The PDK used here is IHP SG13G2 with a modified .lib file: the timing, capacitance and power values were changed, while the .lef, .gds and wire RC files are unchanged. All results below are for the modified .lib, and differ from what the original PDK gives.

==> src/rtl/adder_arb_pkg.sv <==
// Shared definitions for the two-requester adder arbiter: datapath width,
// requester ids, response-slot states and the last-grant reset value.
package adder_arb_pkg;

  localparam int P_WIDTH = 64;

  // Requester identifiers as carried on the grant path.
  localparam logic REQ0 = 1'b0;
  localparam logic REQ1 = 1'b1;

  // Response slot occupancy.
  typedef enum logic {
    SLOT_EMPTY = 1'b0,
    SLOT_FULL  = 1'b1
  } slot_state_t;

  // Last grant comes up as requester 1 so requester 0 wins the first tie.
  localparam logic LAST_GRANT_RST = REQ1;

  // Conditionally invert an operand; used to turn add into subtract.
  function automatic logic [P_WIDTH-1:0] cond_invert(input logic [P_WIDTH-1:0] value,
                                                     input logic              invert);
    return value ^ {P_WIDTH{invert}};
  endfunction

endpackage

==> src/rtl/m_adder.sv <==
// 64-bit carry-select adder: 16-bit blocks each compute both carry-in
// hypotheses and the incoming block carry picks one. Purely combinational.
module m_adder
  import adder_arb_pkg::*;
(
  input  logic [P_WIDTH-1:0] a,
  input  logic [P_WIDTH-1:0] b,
  input  logic               cin,
  output logic [P_WIDTH-1:0] sum,
  output logic               cout
);

  localparam int BLK  = 16;
  localparam int NBLK = P_WIDTH / BLK;

  logic [NBLK:0] carry_s;

  assign carry_s[0] = cin;

  for (genvar i = 0; i < NBLK; i++) begin : g_blk
    logic [BLK:0] res_c0_s;
    logic [BLK:0] res_c1_s;

    assign res_c0_s = {1'b0, a[i*BLK +: BLK]} + {1'b0, b[i*BLK +: BLK]};
    assign res_c1_s = {1'b0, a[i*BLK +: BLK]} + {1'b0, b[i*BLK +: BLK]} + 17'd1;

    assign sum[i*BLK +: BLK] = carry_s[i] ? res_c1_s[BLK-1:0] : res_c0_s[BLK-1:0];
    assign carry_s[i+1]      = carry_s[i] ? res_c1_s[BLK]     : res_c0_s[BLK];
  end

  assign cout = carry_s[NBLK];

endmodule

==> src/rtl/m_adder_rsp_slot.sv <==
// One-entry registered response slot for one requester. It fills on an
// accept, empties on a response handshake, and stays full on a same-cycle
// drain plus refill so a single requester can run at one result per cycle.
module m_adder_rsp_slot
  import adder_arb_pkg::*;
(
  input  logic               clk,
  input  logic               rst_n,
  input  logic               fill,
  input  logic [P_WIDTH-1:0] fill_sum,
  input  logic               fill_cout,
  input  logic               rsp_ready,
  output logic               rsp_valid,
  output logic [P_WIDTH-1:0] rsp_sum,
  output logic               rsp_cout,
  output logic               free
);

  slot_state_t        state_r;
  slot_state_t        state_s;
  logic [P_WIDTH-1:0] sum_r;
  logic               cout_r;
  logic               drain_s;

  assign drain_s   = (state_r == SLOT_FULL) & rsp_ready;
  assign free      = (state_r == SLOT_EMPTY) | drain_s;
  assign rsp_valid = (state_r == SLOT_FULL);
  assign rsp_sum   = sum_r;
  assign rsp_cout  = cout_r;

  // Next occupancy from fill and drain.
  always_comb begin
    state_s = state_r;
    case (state_r)
      SLOT_EMPTY: begin
        if (fill) begin
          state_s = SLOT_FULL;
        end else begin
          state_s = SLOT_EMPTY;
        end
      end
      SLOT_FULL: begin
        if (fill) begin
          state_s = SLOT_FULL;
        end else if (rsp_ready) begin
          state_s = SLOT_EMPTY;
        end else begin
          state_s = SLOT_FULL;
        end
      end
      default: state_s = SLOT_EMPTY;
    endcase
  end

  // Occupancy register; reset drops any held result without a handshake.
  always_ff @(posedge clk) begin
    if (!rst_n) begin
      state_r <= SLOT_EMPTY;
    end else begin
      state_r <= state_s;
    end
  end

  // Result register; loads only on accept so a stalled response stays stable.
  always_ff @(posedge clk) begin
    if (!rst_n) begin
      sum_r  <= {P_WIDTH{1'b0}};
      cout_r <= 1'b0;
    end else if (fill) begin
      sum_r  <= fill_sum;
      cout_r <= fill_cout;
    end else begin
      sum_r  <= sum_r;
      cout_r <= cout_r;
    end
  end

endmodule

==> src/rtl/m_adder_arbiter.sv <==
// Shares one carry-select adder between two requesters. A combinational
// arbiter grants at most one eligible requester per cycle (round-robin or
// fixed priority); the result lands in that requester's response slot one
// cycle later.
module m_adder_arbiter #(
  parameter bit P_RR_EN = 1'b1,
  parameter int P_WIDTH = 64
) (
  input  logic               i_clk_1,
  input  logic               i_rstN_1,
  input  logic               i_req0Valid_1,
  output logic               o_req0Ready_1,
  input  logic [P_WIDTH-1:0] i_req0Op1_64,
  input  logic [P_WIDTH-1:0] i_req0Op2_64,
  input  logic               i_req0Sub_1,
  output logic               o_rsp0Valid_1,
  input  logic               i_rsp0Ready_1,
  output logic [P_WIDTH-1:0] o_rsp0Sum_64,
  output logic               o_rsp0Cout_1,
  input  logic               i_req1Valid_1,
  output logic               o_req1Ready_1,
  input  logic [P_WIDTH-1:0] i_req1Op1_64,
  input  logic [P_WIDTH-1:0] i_req1Op2_64,
  input  logic               i_req1Sub_1,
  output logic               o_rsp1Valid_1,
  input  logic               i_rsp1Ready_1,
  output logic [P_WIDTH-1:0] o_rsp1Sum_64,
  output logic               o_rsp1Cout_1
);

  import adder_arb_pkg::*;

  logic               last_grant_r;
  logic               grant_valid_s;
  logic               grant_id_s;
  logic               free0_s;
  logic               free1_s;
  logic               elig0_s;
  logic               elig1_s;
  logic [P_WIDTH-1:0] add_a_s;
  logic [P_WIDTH-1:0] add_b_s;
  logic               add_cin_s;
  logic [P_WIDTH-1:0] add_sum_s;
  logic               add_cout_s;
  logic               fill0_s;
  logic               fill1_s;

  assign elig0_s = i_req0Valid_1 & free0_s;
  assign elig1_s = i_req1Valid_1 & free1_s;

  // Pick at most one requester; nothing is granted while reset is asserted.
  always_comb begin
    grant_valid_s = 1'b0;
    grant_id_s    = REQ0;
    if (!i_rstN_1) begin
      grant_valid_s = 1'b0;
      grant_id_s    = REQ0;
    end else if (elig0_s && elig1_s) begin
      grant_valid_s = 1'b1;
      if (P_RR_EN) begin
        grant_id_s = ~last_grant_r;
      end else begin
        grant_id_s = REQ0;
      end
    end else if (elig0_s) begin
      grant_valid_s = 1'b1;
      grant_id_s    = REQ0;
    end else if (elig1_s) begin
      grant_valid_s = 1'b1;
      grant_id_s    = REQ1;
    end else begin
      grant_valid_s = 1'b0;
      grant_id_s    = REQ0;
    end
  end

  assign fill0_s       = grant_valid_s & (grant_id_s == REQ0);
  assign fill1_s       = grant_valid_s & (grant_id_s == REQ1);
  assign o_req0Ready_1 = fill0_s;
  assign o_req1Ready_1 = fill1_s;

  // Steer the granted request onto the shared adder; subtract is a + ~b + 1.
  always_comb begin
    add_a_s   = i_req0Op1_64;
    add_b_s   = cond_invert(i_req0Op2_64, i_req0Sub_1);
    add_cin_s = i_req0Sub_1;
    if (grant_id_s == REQ1) begin
      add_a_s   = i_req1Op1_64;
      add_b_s   = cond_invert(i_req1Op2_64, i_req1Sub_1);
      add_cin_s = i_req1Sub_1;
    end else begin
      add_a_s   = i_req0Op1_64;
      add_b_s   = cond_invert(i_req0Op2_64, i_req0Sub_1);
      add_cin_s = i_req0Sub_1;
    end
  end

  // Remember who won last so the next tie goes the other way.
  always_ff @(posedge i_clk_1) begin
    if (!i_rstN_1) begin
      last_grant_r <= LAST_GRANT_RST;
    end else if (grant_valid_s) begin
      last_grant_r <= grant_id_s;
    end else begin
      last_grant_r <= last_grant_r;
    end
  end

  m_adder u_adder (
    .a    (add_a_s),
    .b    (add_b_s),
    .cin  (add_cin_s),
    .sum  (add_sum_s),
    .cout (add_cout_s)
  );

  m_adder_rsp_slot u_slot0 (
    .clk       (i_clk_1),
    .rst_n     (i_rstN_1),
    .fill      (fill0_s),
    .fill_sum  (add_sum_s),
    .fill_cout (add_cout_s),
    .rsp_ready (i_rsp0Ready_1),
    .rsp_valid (o_rsp0Valid_1),
    .rsp_sum   (o_rsp0Sum_64),
    .rsp_cout  (o_rsp0Cout_1),
    .free      (free0_s)
  );

  m_adder_rsp_slot u_slot1 (
    .clk       (i_clk_1),
    .rst_n     (i_rstN_1),
    .fill      (fill1_s),
    .fill_sum  (add_sum_s),
    .fill_cout (add_cout_s),
    .rsp_ready (i_rsp1Ready_1),
    .rsp_valid (o_rsp1Valid_1),
    .rsp_sum   (o_rsp1Sum_64),
    .rsp_cout  (o_rsp1Cout_1),
    .free      (free1_s)
  );

endmodule

==> config.mk <==
export PLATFORM = ihp-sg13g2
export DESIGN_NAME = m_adder_arbiter
export DESIGN_NICKNAME = d
export VERILOG_FILES = /design/src/rtl/adder_arb_pkg.sv /design/src/rtl/m_adder.sv /design/src/rtl/m_adder_rsp_slot.sv /design/src/rtl/m_adder_arbiter.sv
export SDC_FILE = /design/constraint.sdc
export NUM_CORES = 1
export LEC_CHECK = 0
export ABC_AREA = 1
export BUFFER_PORTS_ARGS = -buffer_cell sg13g2_buf_2
export CAP_MARGIN = 20
export CORE_MARGIN = 20
export CORE_UTILIZATION = 45
export DETAILED_ROUTE_END_ITERATION = 10
export LIB_FILES = /design/modified/sg13g2_stdcell_typ_1p20V_25C.lib
export PLACE_DENSITY = 0.71
export SYNTH_ARGS = -nofsm -noshare
export SYNTH_HDL_FRONTEND = slang
export SYNTH_SLANG_ARGS = --single-unit
==> constraint.sdc <==
create_clock -name i_clk_1 -period 7.64 [get_ports i_clk_1]
set_input_delay 1.528 -clock i_clk_1 [delete_from_list [all_inputs] [get_ports i_clk_1]]
set_output_delay 1.528 -clock i_clk_1 [all_outputs]
set_load 0.03 [all_outputs]
==> ihp-sg13g2_excerpts/config.mk <==
# Some lines of ihp-sg13g2/config.mk
# The design's config.mk overrides what is set with ?=.
export DONT_USE_CELLS += \
sg13g2_lgcp_1 \
sg13g2_sighold \
sg13g2_slgcp_1 \
sg13g2_dfrbp_2
export CORE_MARGIN ?= 17.5
export PLACE_DENSITY ?= 0.65
export MIN_ROUTING_LAYER    ?= Metal2
export MAX_ROUTING_LAYER    ?= Metal5
==> ihp-sg13g2_excerpts/tech.lef <==
# Some lines of ihp-sg13g2/lef/sg13g2_tech.lef
LAYER Metal1
  TYPE ROUTING ;
  DIRECTION HORIZONTAL ;
  PITCH 0.42 ;
  WIDTH 0.16 ;
END Metal1
LAYER Metal2
  TYPE ROUTING ;
  DIRECTION VERTICAL ;
  PITCH 0.48 ;
  WIDTH 0.20 ;
END Metal2
LAYER Metal3
  TYPE ROUTING ;
  DIRECTION HORIZONTAL ;
  PITCH 0.42 ;
  WIDTH 0.20 ;
END Metal3
LAYER Metal4
  TYPE ROUTING ;
  DIRECTION VERTICAL ;
  PITCH 0.48 ;
  WIDTH 0.20 ;
END Metal4
LAYER Metal5
  TYPE ROUTING ;
  DIRECTION HORIZONTAL ;
  PITCH 0.42 ;
  WIDTH 0.20 ;
END Metal5
# Some lines of ihp-sg13g2/lef/sg13g2_stdcell.lef
SITE CoreSite
  CLASS CORE ;
  SIZE 0.48 BY 3.78 ;
END CoreSite
==> ihp-sg13g2_excerpts/setRC.tcl <==
# Some lines of ihp-sg13g2/setRC.tcl
# kohm/um and pF/um, for estimates until the routed wires are extracted.
set_layer_rc -layer Metal2 -resistance 2.53519E-03 -capacitance 1.69121E-04
set_layer_rc -layer Metal3 -resistance 1.54329E-03 -capacitance 1.82832E-04
set_layer_rc -layer Metal4 -resistance 6.31424E-04 -capacitance 1.66454E-04
set_layer_rc -layer Metal5 -resistance 6.84051E-04 -capacitance 8.57431E-05
set_wire_rc -signal -resistance 2.07259E-03 -capacitance 1.73072E-04
set_wire_rc -clock -resistance 2.48603E-03 -capacitance 1.44812E-04
==> ihp-sg13g2_excerpts/modified/cells.lib <==
/* modified .lib (not the original values) */
/* Excerpt of the modified library that the flow read. Cells: for some kinds of gate, the type with
   the most total area after synthesis of the first run. It also covers part of the worst setup path
   after synthesis of the first run. Some of that path's arcs have their delay table, with only the
   index points near the path's slews and loads. Where several tables fit an arc's edges, the
   slowest sets its delay; tables that set no delay on this path are left out. Further tables are
   examples, with their first few index points only. Everything else is left out. */
/* /design/modified/sg13g2_stdcell_typ_1p20V_25C.lib (modified) */
library (sg13g2_stdcell_typ_1p20V_25C) {
  delay_model : table_lookup;
  capacitive_load_unit (1,pf);
  leakage_power_unit : "1pW";
  time_unit : "1ns";
  voltage_unit : "1V";
  nom_voltage : 1.2;
  power_lut_template (POWER_7x7ds1) {
    variable_1 : input_transition_time;
    variable_2 : total_output_net_capacitance;
  }
  lu_table_template (TIMING_DELAY_7x7ds1) {
    variable_1 : input_net_transition;
    variable_2 : total_output_net_capacitance;
  }
  power_lut_template (passive_POWER_7x1ds1) {
    variable_1 : input_transition_time;
  }
  cell (sg13g2_a21oi_1) {
    area : 9.072;
    cell_leakage_power : 95.0159;
    pin (Y) {
      direction : "output";
      function : "!((A1*A2)+B1)";
      timing () {
        related_pin : "A1";
        timing_sense : negative_unate;
        timing_type : combinational;
        cell_rise (TIMING_DELAY_7x7ds1) {
          index_1 ("0.0186, 0.0966, 0.174");
          index_2 ("0.001, 0.0234");
          values ( \
            "0.0473793, 0.18049", \
            "0.0733743, 0.213274", \
            "0.087604, 0.240837" \
          );
        }
      }
    }
    pin (A1) {
      direction : "input";
      capacitance : 0.00277281;
      rise_capacitance : 0.00274705;
      fall_capacitance : 0.00279857;
    }
    pin (A2) {
      direction : "input";
      capacitance : 0.00280553;
      rise_capacitance : 0.00284815;
      fall_capacitance : 0.00276291;
    }
    pin (B1) {
      direction : "input";
      capacitance : 0.00264803;
      rise_capacitance : 0.0027129;
      fall_capacitance : 0.00258317;
    }
  }
  cell (sg13g2_and2_1) {
    area : 9.072;
    cell_leakage_power : 178.893;
    pin (X) {
      direction : "output";
      function : "(A*B)";
      timing () {
        related_pin : "A";
        timing_sense : positive_unate;
        timing_type : combinational;
        cell_rise (TIMING_DELAY_7x7ds1) {
          index_1 ("0.0186, 0.0966, 0.174");
          index_2 ("0.001, 0.0234, 0.039");
          values ( \
            "0.0742532, 0.151292, 0.200239", \
            "0.110306, 0.188434, 0.237297", \
            "0.133964, 0.213018, 0.262134" \
          );
        }
      }
    }
    pin (A) {
      direction : "input";
      capacitance : 0.00216118;
      rise_capacitance : 0.00216271;
      fall_capacitance : 0.00215963;
    }
    pin (B) {
      direction : "input";
      capacitance : 0.0021557;
      rise_capacitance : 0.00220107;
      fall_capacitance : 0.00211033;
    }
  }
  cell (sg13g2_buf_1) {
    area : 7.2576;
    pin (X) {
      direction : "output";
      function : "A";
      timing () {
        related_pin : "A";
        timing_sense : positive_unate;
        timing_type : combinational;
        cell_rise (TIMING_DELAY_7x7ds1) {
          index_1 ("0.0186, 0.0966, 0.174, 0.3294");
          index_2 ("0.001, 0.0234, 0.039");
          values ( \
            "0.0591441, 0.137225, 0.18908", \
            "0.0987394, 0.177581, 0.229521", \
            "0.123508, 0.203227, 0.255068", \
            "0.158161, 0.241218, 0.292961" \
          );
        }
        cell_fall (TIMING_DELAY_7x7ds1) {
          index_1 ("0.0186, 0.0966, 0.174");
          index_2 ("0.039, 0.0648");
          values ( \
            "0.169901, 0.2382", \
            "0.210731, 0.279085", \
            "0.236241, 0.304777" \
          );
        }
      }
    }
    pin (A) {
      direction : "input";
      capacitance : 0.0027387;
      rise_capacitance : 0.0027742;
      fall_capacitance : 0.0027032;
    }
  }
  cell (sg13g2_buf_2) {
    area : 9.072;
    pin (X) {
      direction : "output";
      function : "A";
      timing () {
        related_pin : "A";
        timing_sense : positive_unate;
        timing_type : combinational;
        cell_rise (TIMING_DELAY_7x7ds1) {
          index_1 ("0.0186, 0.0966, 0.174");
          index_2 ("0.001, 0.0468, 0.078");
          values ( \
            "0.0667213, 0.15018, 0.202261", \
            "0.111275, 0.19602, 0.248044", \
            "0.140102, 0.226611, 0.278713" \
          );
        }
      }
    }
    pin (A) {
      direction : "input";
      capacitance : 0.0031693;
      rise_capacitance : 0.00322223;
      fall_capacitance : 0.00311638;
    }
  }
  cell (sg13g2_buf_4) {
    area : 14.5152;
    cell_leakage_power : 465.549;
    pin (X) {
      direction : "output";
      function : "A";
    }
    pin (A) {
      direction : "input";
      capacitance : 0.0044796;
      rise_capacitance : 0.00466963;
      fall_capacitance : 0.00428958;
    }
  }
  cell (sg13g2_dfrbpq_1) {
    area : 48.9888;
    cell_leakage_power : 362.466;
    pin (Q) {
      direction : "output";
      function : "IQ";
      timing () {
        related_pin : "CLK";
        timing_sense : non_unate;
        timing_type : rising_edge;
        cell_rise (TIMING_DELAY_7x7ds1) {
          index_1 ("0.0186, 0.0966");
          index_2 ("0.001, 0.0234");
          values ( \
            "0.12036, 0.170598", \
            "0.14929, 0.199971" \
          );
        }
      }
    }
    pin (CLK) {
      direction : "input";
      capacitance : 0.00321283;
      rise_capacitance : 0.00344445;
      fall_capacitance : 0.00294261;
      internal_power () {
        rise_power (passive_POWER_7x1ds1) {
          index_1 ("0.0186, 0.0966, 0.174");
          values ( \
            "0.00950025, 0.00916803, 0.00919073" \
          );
        }
      }
    }
    pin (D) {
      direction : "input";
      capacitance : 0.00164676;
      rise_capacitance : 0.00163505;
      fall_capacitance : 0.00165848;
    }
    pin (RESET_B) {
      direction : "input";
      capacitance : 0.00590053;
      rise_capacitance : 0.00591204;
      fall_capacitance : 0.00589092;
    }
    ff (IQ,IQN) {
      clear : "RESET_B'";
      clocked_on : "CLK";
      next_state : "D";
    }
  }
  cell (sg13g2_inv_1) {
    area : 5.4432;
    cell_leakage_power : 91.3546;
    pin (Y) {
      direction : "output";
      function : "!(A)";
    }
    pin (A) {
      direction : "input";
      capacitance : 0.00286745;
      rise_capacitance : 0.0029192;
      fall_capacitance : 0.00281571;
    }
  }
  cell (sg13g2_inv_2) {
    area : 7.2576;
    pin (Y) {
      direction : "output";
      function : "!(A)";
      timing () {
        related_pin : "A";
        timing_sense : negative_unate;
        timing_type : combinational;
        cell_fall (TIMING_DELAY_7x7ds1) {
          index_1 ("0.0186, 0.0966");
          index_2 ("0.001, 0.0468");
          values ( \
            "0.018687, 0.0774003", \
            "0.0369555, 0.126629" \
          );
        }
      }
    }
    pin (A) {
      direction : "input";
      capacitance : 0.00567488;
      rise_capacitance : 0.0057764;
      fall_capacitance : 0.00557335;
    }
  }
  cell (sg13g2_mux2_1) {
    area : 18.144;
    cell_leakage_power : 327.631;
    pin (X) {
      direction : "output";
      function : "(!S*A0)+(S*A1)";
      timing () {
        related_pin : "A0";
        timing_sense : positive_unate;
        timing_type : combinational;
        cell_rise (TIMING_DELAY_7x7ds1) {
          index_1 ("0.0186, 0.0966, 0.174");
          index_2 ("0.001, 0.0234");
          values ( \
            "0.0902045, 0.170837", \
            "0.130753, 0.211765", \
            "0.158346, 0.240378" \
          );
        }
      }
    }
    pin (A0) {
      direction : "input";
      capacitance : 0.00328105;
      rise_capacitance : 0.00333115;
      fall_capacitance : 0.00323093;
    }
    pin (A1) {
      direction : "input";
      capacitance : 0.00340384;
      rise_capacitance : 0.00345374;
      fall_capacitance : 0.00335394;
    }
    pin (S) {
      direction : "input";
      capacitance : 0.00595937;
      rise_capacitance : 0.00601398;
      fall_capacitance : 0.00590476;
    }
  }
  cell (sg13g2_nand2_1) {
    area : 7.2576;
    cell_leakage_power : 90.1826;
    pin (Y) {
      direction : "output";
      function : "!(A*B)";
      timing () {
        related_pin : "A";
        timing_sense : negative_unate;
        timing_type : combinational;
        cell_rise (TIMING_DELAY_7x7ds1) {
          index_1 ("0.0186, 0.0966");
          index_2 ("0.001, 0.0234, 0.039");
          values ( \
            "0.0256713, 0.0981521, 0.147008", \
            "0.0493873, 0.14635, 0.196949" \
          );
        }
      }
    }
    pin (A) {
      direction : "input";
      capacitance : 0.00328996;
      rise_capacitance : 0.00333751;
      fall_capacitance : 0.00324241;
    }
    pin (B) {
      direction : "input";
      capacitance : 0.00339506;
      rise_capacitance : 0.00352947;
      fall_capacitance : 0.00326063;
    }
  }
  cell (sg13g2_nor2_1) {
    area : 7.2576;
    cell_leakage_power : 113.605;
    pin (Y) {
      direction : "output";
      function : "!(A+B)";
      timing () {
        related_pin : "B";
        timing_sense : negative_unate;
        timing_type : combinational;
        cell_fall (TIMING_DELAY_7x7ds1) {
          index_1 ("0.0186, 0.0966, 0.174");
          index_2 ("0.001, 0.0234");
          values ( \
            "0.0223775, 0.0752154", \
            "0.0440604, 0.122177", \
            "0.0556345, 0.15724" \
          );
        }
      }
    }
    pin (A) {
      direction : "input";
      capacitance : 0.00255417;
      rise_capacitance : 0.00253023;
      fall_capacitance : 0.00257811;
    }
    pin (B) {
      direction : "input";
      capacitance : 0.00245201;
      rise_capacitance : 0.00251393;
      fall_capacitance : 0.00239009;
    }
  }
  cell (sg13g2_o21ai_1) {
    area : 9.072;
    cell_leakage_power : 131.706;
    pin (Y) {
      direction : "output";
      function : "!((A1+A2)*B1)";
      timing () {
        related_pin : "A1";
        timing_sense : negative_unate;
        timing_type : combinational;
        cell_rise (TIMING_DELAY_7x7ds1) {
          index_1 ("0.0186, 0.0966, 0.174");
          index_2 ("0.001, 0.0234");
          values ( \
            "0.0487943, 0.163248", \
            "0.0696043, 0.186903", \
            "0.0831353, 0.207148" \
          );
        }
      }
      timing () {
        related_pin : "B1";
        timing_sense : negative_unate;
        timing_type : combinational;
        when : "(!A1 * A2)";
        cell_rise (TIMING_DELAY_7x7ds1) {
          index_1 ("0.0186, 0.0966, 0.174");
          index_2 ("0.001, 0.0234");
          values ( \
            "0.0191342, 0.07582", \
            "0.0364942, 0.107497", \
            "0.045634, 0.133918" \
          );
        }
      }
      internal_power () {
        related_pin : "B1";
        rise_power (POWER_7x7ds1) {
          index_1 ("0.0186, 0.0966");
          index_2 ("0.001, 0.0234");
          values ( \
            "0.00201958, 0.00263202", \
            "0.00183669, 0.00235055" \
          );
        }
      }
    }
    pin (A1) {
      direction : "input";
      capacitance : 0.00273096;
      rise_capacitance : 0.00280599;
      fall_capacitance : 0.00265593;
    }
    pin (A2) {
      direction : "input";
      capacitance : 0.00270589;
      rise_capacitance : 0.00285731;
      fall_capacitance : 0.00255446;
    }
    pin (B1) {
      direction : "input";
      capacitance : 0.0025998;
      rise_capacitance : 0.00267269;
      fall_capacitance : 0.00252691;
    }
  }
  cell (sg13g2_or2_1) {
    area : 9.072;
    cell_leakage_power : 95.3628;
    pin (X) {
      direction : "output";
      function : "(A+B)";
      timing () {
        related_pin : "A";
        timing_sense : positive_unate;
        timing_type : combinational;
        cell_rise (TIMING_DELAY_7x7ds1) {
          index_1 ("0.0186, 0.0966, 0.174");
          index_2 ("0.001, 0.0234, 0.039");
          values ( \
            "0.040584, 0.0880855, 0.119357", \
            "0.0673419, 0.11522, 0.14653", \
            "0.0845978, 0.133102, 0.164382" \
          );
        }
      }
    }
    pin (A) {
      direction : "input";
      capacitance : 0.00207375;
      rise_capacitance : 0.00206581;
      fall_capacitance : 0.00208168;
    }
    pin (B) {
      direction : "input";
      capacitance : 0.00192958;
      rise_capacitance : 0.00197313;
      fall_capacitance : 0.00188603;
    }
  }
  cell (sg13g2_tiehi) {
    area : 7.2576;
    cell_leakage_power : 39.4849;
    pin (L_HI) {
      direction : "output";
      function : "1";
    }
  }
  cell (sg13g2_xnor2_1) {
    area : 14.5152;
    cell_leakage_power : 255.145;
    pin (Y) {
      direction : "output";
      function : "!(A^B)";
      timing () {
        related_pin : "A";
        timing_sense : non_unate;
        timing_type : combinational;
        cell_rise (TIMING_DELAY_7x7ds1) {
          index_1 ("0.0186, 0.0966");
          index_2 ("0.001, 0.0234, 0.039");
          values ( \
            "0.0609236, 0.208785, 0.309509", \
            "0.0917703, 0.244813, 0.345944" \
          );
        }
      }
      internal_power () {
        related_pin : "B";
        rise_power (POWER_7x7ds1) {
          index_1 ("0.0186, 0.0966, 0.174");
          index_2 ("0.001, 0.0234, 0.039");
          values ( \
            "0.00795466, 0.0079216, 0.00774113", \
            "0.00761747, 0.00777512, 0.00773681", \
            "0.00762305, 0.00778906, 0.00773407" \
          );
        }
      }
    }
    pin (A) {
      direction : "input";
      capacitance : 0.0062964;
      rise_capacitance : 0.00633358;
      fall_capacitance : 0.00625923;
    }
    pin (B) {
      direction : "input";
      capacitance : 0.00569891;
      rise_capacitance : 0.00572276;
      fall_capacitance : 0.00567505;
    }
  }
}
The following results are with the modified .lib, not the original.
Cells and area after synthesis of the first run, for the excerpt's cell types

Instances and area:

| cell             | count | area of all instances (um^2) |
|---|---|---|
| dfrbpq_1         | 133   | 6,515.5 |
| o21ai_1          | 327   | 2,966.5 |
| xnor2_1          | 155   | 2,249.9 |
| nand2_1          | 220   | 1,596.7 |
| inv_1            | 199   | 1,083.2 |
| nor2_1           | 109   | 791.1 |
| buf_4            | 25    | 362.9 |
| a21oi_1          | 31    | 281.2 |
| buf_1            | 38    | 275.8 |
| and2_1           | 8     | 72.6 |
| buf_2            | 8     | 72.6 |
| or2_1            | 6     | 54.4 |
| inv_2            | 5     | 36.3 |
| mux2_1           | 1     | 18.1 |
| tiehi            | 1     | 7.3 |
| other types (20) | 312   | 3,478.0 |
| all cells        | 1,578 | 19,862.0 |

Worst setup path after synthesis of the first run, arc by arc

No wires, ideal clock.

Kind: in2out
Arrival at the input port: 1.5280 ns

Arcs:

| cell             | pins    | edges        | slew at the input (ns) | load (pF) | cell delay (ns) |
|---|---|---|---|---|---|
| o21ai_1          | A1 -> Y | fall -> rise | 0.0000                 | 0.0074    | 0.0764 |
| nor2_1           | B -> Y  | rise -> fall | 0.0803                 | 0.0025    | 0.0445 |
| o21ai_1          | B1 -> Y | fall -> rise | 0.0282                 | 0.0105    | 0.0462 |
| buf_8            | A -> X  | rise -> rise | 0.1030                 | 0.0443    | 0.1344 |
| buf_16           | A -> X  | rise -> rise | 0.0461                 | 0.0355    | 0.0906 |
| buf_4            | A -> X  | rise -> rise | 0.0286                 | 0.0398    | 0.1285 |
| buf_8            | A -> X  | rise -> rise | 0.0669                 | 0.0329    | 0.1094 |
| buf_4            | A -> X  | rise -> rise | 0.0379                 | 0.0411    | 0.1357 |
| buf_4            | A -> X  | rise -> rise | 0.0687                 | 0.0332    | 0.1478 |
| buf_4            | A -> X  | rise -> rise | 0.0610                 | 0.0337    | 0.1433 |
| buf_4            | A -> X  | rise -> rise | 0.0612                 | 0.0332    | 0.1430 |
| buf_4            | A -> X  | rise -> rise | 0.0607                 | 0.0337    | 0.1431 |
| [... 5 more ...] | --      | --           | --                     | --        | -- |
| buf_2            | A -> X  | rise -> rise | 0.0596                 | 0.0326    | 0.1483 |
| buf_4            | A -> X  | rise -> rise | 0.0920                 | 0.0348    | 0.1643 |
| buf_4            | A -> X  | rise -> rise | 0.0636                 | 0.0329    | 0.1443 |
| buf_4            | A -> X  | rise -> rise | 0.0605                 | 0.0334    | 0.1428 |
| buf_4            | A -> X  | rise -> rise | 0.0610                 | 0.0339    | 0.1435 |
| buf_4            | A -> X  | rise -> rise | 0.0614                 | 0.0317    | 0.1416 |
| buf_2            | A -> X  | rise -> rise | 0.0590                 | 0.0299    | 0.1430 |
| buf_1            | A -> X  | rise -> rise | 0.0858                 | 0.0313    | 0.1983 |
| buf_1            | A -> X  | rise -> rise | 0.1615                 | 0.0315    | 0.2260 |
| buf_2            | A -> X  | rise -> rise | 0.1631                 | 0.0329    | 0.1961 |
| inv_2            | A -> Y  | rise -> fall | 0.0954                 | 0.0266    | 0.0864 |
| buf_1            | A -> X  | fall -> fall | 0.0633                 | 0.0594    | 0.2472 |

Data arrival time: 5.5977 ns
Data required time: 6.1120 ns
Setup slack: 0.5143 ns

The following results are with the modified .lib, not the original.
==> results of run 1 <==
## per-layer routing
metal	GRT usage [%]	vias to the layer above
Metal5	0	-
Metal1	-	6106
Metal2	25.52	4878
Metal3	17.47	135
Metal4	0.1051	0
## worst max-delay path: cells and delay by family
kind,cells,cell delay (ps)
AO/OA/AOI/OAI,15,1530
XOR/XNOR,1,120
buffers and inverters,4,450
AND/OR/NAND/NOR,29,3400
## cells by family (layout without fill, tap and decap cells)
logic type	after synthesis	in the layout	synth area share [%]
and+or+nand+nor	569	569	23.76
AOI/OAI and AO/OA	371	371	17.15
buffers and inverters	280	753	9.857
xor gates and xnor gates	223	223	16.30
DFF	133	133	32.80
other	1	133	0.03654
muxes	1	1	0.09135
## cells in the final DEF (no fill, tap or decap), drive strengths merged
master  netlist  routed
nor4          5       5
nand3         4       4
buf          75     548
nor2b        61      61
tiehi         1     133
and2          8       8
xor2         68      68
nor3         13      13
nor2        116     116
or2           6       6
dfrbpq      133     133
a21oi        33      33
mux2          1       1
xnor2       155     155
or4           3       3
o21ai       327     327
a21o          6       6
and3          1       1
inv         205     205
nand2       227     227
nand2b      125     125
a22oi         5       5
## path summary, 6_finish.rpt
check / endpoint / startpoint / slack [ps] / depth (start not counted)
worst max-delay path: u_slot1.rsp_sum[53] / i_rsp0Ready_1 / 1000 / 49
worst min-delay path: u_slot1.rsp_sum[58] / u_slot1.rsp_sum[58] / 230 / 2
worst max register to register: u_slot1.rsp_sum[53] / u_slot0.rsp_valid / 1940 / 49
worst min register to register: u_slot1.rsp_sum[58] / u_slot1.rsp_sum[58] / 230 / 2
## metrics by stage
stage	instance area, µm²	hold WS, ps	cells	worst slack, ps	power [mW]
after floorplan	20820	241.6	1710	514.3	1.561
after global placement	24350	223.9	2129	806.4	1.810
after detailed placement	24350	226.3	2129	512.9	1.825
after CTS	25900	232.9	2183	1005	2.660
after global routing	25900	242.1	2183	381.0	2.790
final	25900	231.2	2183	999.8	2.649
## synthesized netlist by cell type, drive strengths merged
cell type,n
nand2b,125
nand3,4
buf,75
or4,3
tiehi,1
nor3,13
xnor2,155
nor4,5
nor2b,61
nor2,116
a21o,6
dfrbpq,133
and3,1
nand2,227
and2,8
a22oi,5
o21ai,327
inv,205
a21oi,33
or2,6
mux2,1
xor2,68
## power by group through the flow
stage / sequential (mW) / combinational, mW / clock, mW
6_report: 0.991 / 0.827 / 0.831
5_1_grt: 1.00 / 0.917 / 0.872
4_1_cts: 0.992 / 0.831 / 0.837
3_5_place_dp: 0.999 / 0.826 / 0
3_3_place_gp: 0.997 / 0.813 / 0
2_1_floorplan: 1.09 / 0.472 / 0
## flip-flops by register name (all words and copies together) (netlist names)
register and flops:
last_grant_r 1, u_slot0.rsp_cout 1, u_slot0.rsp_sum 64, u_slot0.rsp_valid 1, u_slot1.rsp_cout 1, u_slot1.rsp_sum 64
u_slot1.rsp_valid 1
## final cells by class
type                    count  area share [%]
inverters                 205           4.364
tie cells                 133           3.727
repair buffers            494           16.83
clock buffers              54           5.982
multi-input cells        1164           43.94
flip-flops and latches    133           25.15
==> run_results.csv, run 1 <==
group,metric,value,unit
clock_network,cts_sinks,133,
route,route.metal3.wl,23.03,mm
power_and_ir_drop,p_leak,994.9,nW
floorplan,rows,54,
setup_path,worst_ep_required_time,8020,ps
clock_network,clkLatencyLatePin,480,ps
global_routing,grt-ovfl-total,0,
clock_network,cts_tree,"done",
logic_synthesis,netlist_top_cells_area,"dfrbpq_1 (33%), o21ai_1 (15%), xnor2_1 (11%)",
logic_synthesis,synth_top_area_cell,"dfrbpq_1",
setup_path,cp_slowest_cell,"buf_1",
setup_path,critical_path_class,"in2reg",
global_routing,grt_pass1_vias,11400,
clock_network,ctsResizeCount,0,
sta,fin_crit_sh,86.91,%
power_and_ir_drop,swShare,32.82,%
route,routed_via_density,5.093,
logic_synthesis,ys_seq_elements,133,
power_and_ir_drop,p_comb_share,31.2,%
sta,rsz0062_at_grt,"false",
route,dr.pass1.iters,5,
route,post-route-drc-count,0,
sta,maxSlewHeadroom,82.06,%
cells_and_area,nets,2444,
outcome,violations,"fanout limit",
power_and_ir_drop,intPower,1.778,mW
sta,setup_viol,0,
floorplan,die_y,250.1,µm
global_routing,grt_util_all_layers,10.57,%
power_and_ir_drop,switchingPower,0.8693,mW
cells_and_area,multi_input_area,11380,µm²
logic_synthesis,avgSynthCellArea,12.59,µm²
logic_synthesis,ys_seq_area_share,32.80,%
clock_network,cts_setup_buffers,0,
global_routing,grt_max_degree,17,
floorplan,n_tap_cell,0,
setup_path,critical_path_arrival,7020,ps
route,metal2_length,27.03,mm
floorplan,core_area,42820,µm²
setup_path,setup.worst_path.start_class,"input pin",
sta,finalMaxSlewViolations,0,
route,wl_per_cell,23.38,µm
run,cap_violations,0,
route,wl_metal4,985,µm
clock_network,htreeDepth,5,
place,io_buffers,397,
clock_network,holdBufCountCts,0,
sta,fmax,0.1506,GHz
logic_synthesis,synth_top_area_share,32.80,%
floorplan,floorplan.die_area,62550,µm²
cells_and_area,regArea,6516,µm²
global_routing,antenna_found_initial,0,
logic_synthesis,synth.distinct_cells,35,
sta,tightestPinTransition,449.7,ps
power_and_ir_drop,p_seq_share,37.4,%
route,drt-initial-drc-count,362,
clock_network,clockRootBuffer,"buf_8",
sta,hold_viol_final,0,
setup_path,crit_path_max_fanout,8,
clock_network,cts_buffer_depth,3,
route,finalWirelength,51.04,mm
cells_and_area,syn2layout_area_growth,30.41,%
setup_path,setup.worst_path.end_class,"flip-flop",
logic_synthesis,synth_warnings,1,
route,detail-route-antenna-nets,0,
power_and_ir_drop,power.density,102.3,nW/µm²
cells_and_area,drive_above_1_share,22.54,%
power_and_ir_drop,clkPwrFrac,31.4,%
logic_synthesis,netlist_instances,1578,
setup_path,max_stage_delay,280,ps
sta,drv_fanout,1,
place,place_hpwl,43.65,mm
route,route.top_layer_used,"Metal4",
logic_synthesis,syn-cell-area,19860,µm²
cells_and_area,utilization,60.50,%
cells_and_area,diodes,0,
power_and_ir_drop,ir_worst_vdd,0.003693,V
global_routing,grt_pass1_wl,76.26,mm
clock_network,clk_pin_slew,30,ps
place,place_congestion,0.6119,
floorplan,fp.dieW,250.1,µm
clock_network,cts_buffers,49,
sta,tns,0,ps
min_path,hold_class,"reg2reg",
setup_path,crit_top_cell,"o21ai_1",
floorplan,start_util,46.39,%
sta,fin_crit,6640,ps
floorplan,num_io_pins,398,
cells_and_area,final.fill_count,2457,
outcome,status,"complete, but fails checks",
sta,fin_skew,4.915,ps
route,vias,11120,
(Power assumes the default switching activity.)
==> inputs of run 2 (changes only) <==
Settings changed: CORE_UTILIZATION 45 to 54, PLACE_DENSITY 0.71 to default, PLACE_DENSITY_LB_ADDON from default to 0.2.
Clock period 7.64 ns to 6.25 ns, I/O delays scaled along.
The following results are with the modified .lib, not the original.
==> run 2 against run 1 <==
Against the previous run: the flow finishes with violations (fanout limit, setup timing); critical path type unchanged; sequential power up 22%; non-clock buffer count grew 63; hold slack better by 1.3 ps.
==> run_results.csv, run 2 (synthesized netlist as in run 1, its figures left out) <==
group,metric,value,unit
outcome,status,"complete, but fails checks",
outcome,violations,"fanout limit, setup timing",
setup_path,setup.worst_path.start_class,"input pin",
clock_network,cts_buffers,49,
cells_and_area,final_cell_mix,"buf_2 (411), o21ai_1 (327), nand2_1 (217)",
sta,fmax,0.1600,GHz
clock_network,clockRootBuffer,"buf_8",
route,finalWirelength,50.96,mm
sta,fin_skew,8.088,ps
sta,fin_ws,-1.267,ps
global_routing,grt-ovfl-total,0,
global_routing,grt_max_degree,17,
clock_network,cts_sinks,133,
sta,finalMaxSlewViolations,0,
min_path,hold_start,"u_slot0.rsp_sum[54]",
place,place_congestion,0.5952,
sta,fin_crit_sh,100.0,%
power_and_ir_drop,ir_worst_vdd,0.002157,V
floorplan,num_io_pins,398,
cells_and_area,diodes,0,
floorplan,die_y,231.8,µm
cells_and_area,final_common_cell,"buf_2",
floorplan,n_tap_cell,0,
global_routing,grt_pass1_wl,75.64,mm
sta,rsz0062_at_grt,"true",
setup_path,max_stage_delay,230,ps
setup_path,crit_top_cell,"buf_1",
route,wl_per_cell,22.69,µm
sta,setup_viol,1,
sta,hold_ws,232.5,ps
place,place_hpwl,42.75,mm
clock_network,cts_tree,"done",
run,cap_violations,0,
route,drt-initial-drc-count,604,
route,routed_via_density,5.105,
floorplan,floorplan.die_area,53720,µm²
clock_network,clkLatencyLatePin,490,ps
setup_path,worst_ep_required_time,6640,ps
place,place_ws,-386.8,ps
setup_path,critical_path_class,"in2reg",
sta,fin_crit,6251,ps
floorplan,rows,50,
cells_and_area,drive_above_1_share,23.11,%
min_path,hold_class,"reg2reg",
floorplan,core_area,36200,µm²
clock_network,holdBufCountCts,0,
setup_path,crit_path_max_fanout,7,
setup_path,crit_family,"simple AND/OR/NAND/NOR gates",
sta,tightestPinTransition,314.2,ps
floorplan,start_util,54.87,%
global_routing,grt_util_all_layers,12.01,%
route,vias,11470,
setup_path,cp_slowest_cell,"o21ai_1",
cells_and_area,syn2layout_area_growth,33.45,%
cells_and_area,nets,2507,
setup_path,setup.worst_path.end_class,"flip-flop",
place,io_buffers,397,
floorplan,fp.dieW,231.8,µm
sta,hold_viol_final,0,
setup_path,crit_start,"i_rsp0Ready_1",
route,post-route-drc-count,0,
route,dr.pass1.iters,4,
setup_path,critical_path_arrival,6640,ps
sta,maxSlewHeadroom,87.47,%
setup_path,r2r_start,"u_slot0.rsp_valid",
global_routing,antenna_found_initial,0,
route,detail-route-antenna-nets,0,
sta,tns,-1.267,ps
sta,drv_fanout,1,
clock_network,cts_buffer_depth,3,
power_and_ir_drop,power.density,123.2,nW/µm²
setup_path,cp_num_buf_inv,19,
global_routing,grt_pass1_vias,11340,
power_and_ir_drop,p_leak,710.6,nW
cells_and_area,final.fill_count,1844,
clock_network,clk_pin_slew,30,ps
clock_network,htreeDepth,5,
[run 2: cell types whose count changed in the layout (fill, tap and decap cells not counted), moves of 6 or more]
cell | previous run | this run
buf_2 | 405 | 411
nor2_2 | 7 | 16
nor2_1 | 109 | 100
buf_1 | 91 | 143
[run 2: area by class of cell]
type | instances | area [µm²] | area share, %
sequential | 133 | 6516 | 24.58
multi-input combinational | 1164 | 11440 | 43.17
tie | 133 | 965.3 | 3.642
timing repair buffer | 557 | 4904 | 18.50
clock buffer | 54 | 1550 | 5.846
inverter | 205 | 1130 | 4.264
[run 2: worst paths after layout]
path                         end  slack, ps  cells past startpoint
max          u_slot1.rsp_sum[36]         -1                     54
min          u_slot0.rsp_sum[54]        230                      2
max reg2reg  u_slot1.rsp_sum[36]        630                     54
min reg2reg  u_slot0.rsp_sum[54]        230                      2
[run 2: worst min-delay path, cell delays in order, from the launching register on]
cell and delay, ps:
dfrbpq_1 140, nand2_1 40, o21ai_1 30
[run 2: power by group]
group          total [mW]  internal (mW)  switching (mW)
combinational        1.04          0.380           0.664
clock                1.01          0.654           0.357
sequential           1.21           1.16          0.0546
total                3.27           2.19            1.08
[run 2: repair_timing]
item                                   CTS  global route
resized for setup                        0            27
setup buffers                            0            46
setup endpoints to repair                0            38
endpoints found under the hold margin    0             0
[run 2: through the flow]
| step | cells | power (mW) | util (%) | area (µm²) |
|---|---|---|---|---|
| floorplan | 1710 | 1.910 | - | 20860 |
| global placement | 2146 | 2.207 | 67.67 | 24500 |
| detailed placement | 2146 | 2.234 | 67.67 | 24500 |
| CTS | 2200 | 3.247 | 71.95 | 26050 |
| global route | 2246 | 3.432 | 73.23 | 26510 |
| finish | 2246 | 3.265 | 73.23 | 26510 |
[run 2: layer usage]
| metal | part of all wire [%] | wire, µm | global-route usage, % | up-vias |
|---|---|---|---|---|
| Metal1 | - | - | - | 6235 |
| Metal2 | 54 | 27590 | 29.85 | 5029 |
| Metal3 | 43 | 21970 | 19.20 | 197 |
| Metal4 | 2.7 | 1370 | 0.1779 | 4 |
| Metal5 | 0.055 | 28 | 0 | - |
==> inputs of run 3 (changes only) <==
Settings changed: ABC_AREA 1 to default, CORE_UTILIZATION 54 to 58.
The following results are with the modified .lib, not the original.
==> run 3 against run 2 <==
Against the previous run: highest routed layer unchanged; cell area is 22% higher; the flow finishes with violations (fanout limit); final cell count rose by 20%; routed wire length up 49%; largest power group is now combinational cells; largest cell class unchanged.
==> run_results.csv, run 3 <==
group,metric,value,unit
setup_path,crit_cells,25,
sta,rsz0062_at_grt,"false",
sta,fin_skew,23.57,ps
cells_and_area,syn2layout_area_growth,17.89,%
global_routing,grt_util_all_layers,14.61,%
logic_synthesis,yosysMostFrequentCell,"nand2_1",
floorplan,die_y,257.0,µm
sta,setup_viol,0,
setup_path,critPathCapture,"u_slot1.rsp_sum[51]",
route,post-route-drc-count,0,
cells_and_area,fin_cells,2702,
power_and_ir_drop,p_leak,916.7,nW
setup_path,cp_num_buf_inv,6,
power_and_ir_drop,power,3.506,mW
cells_and_area,nets,2963,
run,cap_violations,0,
cells_and_area,regArea,6516,µm²
sta,fin_crit,5510,ps
logic_synthesis,ys_seq_area_share,23.85,%
clock_network,cts_tree,"done",
power_and_ir_drop,power.density,108.9,nW/µm²
route,wl_metal4,4.601,mm
clock_network,clkLatencyLatePin,500,ps
logic_synthesis,syn-cell-area,27320,µm²
floorplan,rows,56,
route,dr.pass1.iters,5,
global_routing,grt-ovfl-total,0,
setup_path,critical_path_arrival,5900,ps
logic_synthesis,ys_seq_elements,133,
floorplan,floorplan.die_area,66060,µm²
route,detail-route-antenna-nets,0,
logic_synthesis,synth_common_cells,"nand2_1 (349), nand3_1 (175), xnor2_1 (162)",
place,io_buffers,397,
clock_network,ctsResizeCount,0,
logic_synthesis,synth_top_area_share,23.85,%
route,wl_per_cell,28.17,µm
setup_path,setup.worst_path.end_class,"flip-flop",
floorplan,start_util,59.62,%
setup_path,r2r_start,"u_slot0.rsp_valid",
sta,fin_crit_sh,88.16,%
clock_network,cts_buffers,49,
setup_path,crit_start,"i_rsp0Ready_1",
route,route.metal3.wl,34.84,mm
sta,drv_fanout,1,
setup_path,r2r_slack,1470,ps
power_and_ir_drop,ir_worst_vdd,0.003092,V
floorplan,core_area,45820,µm²
setup_path,r2r_cells,24,
clock_network,clockRootBuffer,"buf_8",
clock_network,clk_pin_slew,30,ps
setup_path,crit_family,"simple AND/OR/NAND/NOR gates",
setup_path,worst_ep_required_time,6640,ps
clock_network,cts_buffer_depth,3,
clock_network,holdBufCountCts,0,
sta,fin_ws,740.0,ps
logic_synthesis,synth_warnings,1,
place,dp.cells,2648,
route,route.top_layer_used,"Metal5",
global_routing,grt_pass1_wl,112.5,mm
floorplan,num_io_pins,398,
cells_and_area,final_common_cell,"buf_2",
cells_and_area,final.fill_count,2331,
logic_synthesis,synth_top_area_cell,"dfrbpq_1",
cells_and_area,final_cell_mix,"buf_2 (408), nand2_1 (349), nand3_1 (175)",
global_routing,grt_max_degree,17,
clock_network,cts_sinks,133,
logic_synthesis,avgSynthCellArea,12.40,µm²
setup_path,setup.worst_path.start_class,"input pin",
place,place_ws,334.8,ps
logic_synthesis,netlist_instances,2203,
logic_synthesis,synthFlopType,"dfrbpq_1",
logic_synthesis,netlist_top_cells_area,"dfrbpq_1 (24%), nand2_1 (9.3%), xnor2_1 (8.6%)",
setup_path,crit_path_max_fanout,8,
cells_and_area,multi_input_area,18070,µm²
cells_and_area,diodes,0,
sta,finalMaxSlewViolations,0,
setup_path,r2r-end,"u_slot1.rsp_sum[51]",
floorplan,fp.dieW,257.0,µm
sta,tightestPinTransition,599.8,ps
logic_synthesis,synth.distinct_cells,39,
route,routed_via_density,6.197,
setup_path,cp_slowest_cell,"nand4_1",
sta,maxSlewHeadroom,76.08,%
global_routing,antenna_found_initial,0,
clock_network,htreeDepth,5,
clock_network,cts_setup_buffers,0,
outcome,status,"complete, but fails checks",
route,vias,16750,
route,finalWirelength,76.10,mm
setup_path,critical_path_class,"in2reg",
place,place_hpwl,63.92,mm
route,drt-initial-drc-count,979,
sta,hold_viol_final,0,
floorplan,n_tap_cell,0,
global_routing,grt_pass1_vias,16120,
sta,tns,0,ps
cells_and_area,drive_above_1_share,17.65,%
route,metal2_length,36.61,mm
place,place_congestion,0.5841,
sta,fmax,0.1815,GHz
setup_path,max_stage_delay,510,ps
min_path,hold_class,"reg2reg",
outcome,violations,"fanout limit",
## run 3: cell types whose count changed in the layout (fill, tap and decap cells not counted), moves of 41 or more
cell and change:
o21ai_1 -179, nand3_1 +171, nand2_1 +132, inv_1 -130, a21oi_1 +109, nand2b_1 -68, xor2_1 +61, mux2_1 +55
a221oi_1 +44, and2_1 +43, a21o_1 +41
## run 3: kinds of logic (layout without fill, tap and decap cells)
kind of cell           count (synthesis)  in the layout  synth area share [%]
XOR/XNOR                             291            291                 15.46
multiplexers                          56             56                 3.719
AO/OA/AOI/OAI                        421            421                 15.86
buffers and inverters                303            670                 9.976
AND/OR/NAND/NOR                      998            998                 31.11
flip-flops                           133            133                 23.85
other                                  1            133               0.02657
## run 3: how the worst min path moves through the flow
stage	cells past startpoint	startpoint	slack (ps)	end
finish	2	u_slot0.rsp_cout	230	u_slot0.rsp_cout
global route	2	u_slot1.rsp_sum[0]	240	u_slot1.rsp_sum[0]
global placement	2	u_slot0.rsp_sum[63]	220	u_slot0.rsp_sum[63]
floorplan	2	last_grant_r	270	last_grant_r
detailed placement	2	u_slot0.rsp_cout	230	u_slot0.rsp_cout
CTS	2	u_slot0.rsp_cout	230	u_slot0.rsp_cout
## run 3: area by class of cell
class                   count  share of cell area [%]
tie cells                 133                   2.997
repair buffers            546                   14.63
flip-flops and latches    133                   20.23
inverters                  70                   1.223
multi-input cells        1766                   56.11
clock buffers              54                   4.811
## run 3: report_power, final
part	internal (mW)	switching, mW	total [mW]
sequential	1.15	0.0575	1.21
clock	0.655	0.386	1.04
combinational	0.456	0.802	1.26
## run 3: layer usage
layer	track usage, %	vias up
Metal5	0	-
Metal2	35.16	7641
Metal4	0.4756	12
Metal3	24.00	767
Metal1	-	8325
## run 3: worst reg2reg max path, stage delays in order (launching register included)
cell	delay [ps]
dfrbpq_1	150
nand2b_2	100
nand2_2	50
nand4_1	510
inv_8	110
buf_8	130
buf_1	220
buf_1	270
buf_1	240
and2_1	140
a22oi_1	110
a221oi_1	320
o21ai_1	170
o21ai_1	120
nand3_1	210
xnor2_1	230
nor2b_1	230
nand4_1	200
o21ai_1	90
nor2b_1	140
a21oi_1	210
a221oi_1	380
xnor2_1	210
nand2_1	100
nand2_1	50
## run 3: metrics by stage
stage / util (%) / instance area, µm² / hold WS, ps
global route: 70.28 / 32210 / 242.6
detailed placement: 66.90 / 30660 / 225.5
CTS: 70.28 / 32210 / 232.5
floorplan: - / 28280 / 270.3
finish: 70.28 / 32210 / 228.2
global placement: 66.90 / 30660 / 221.0
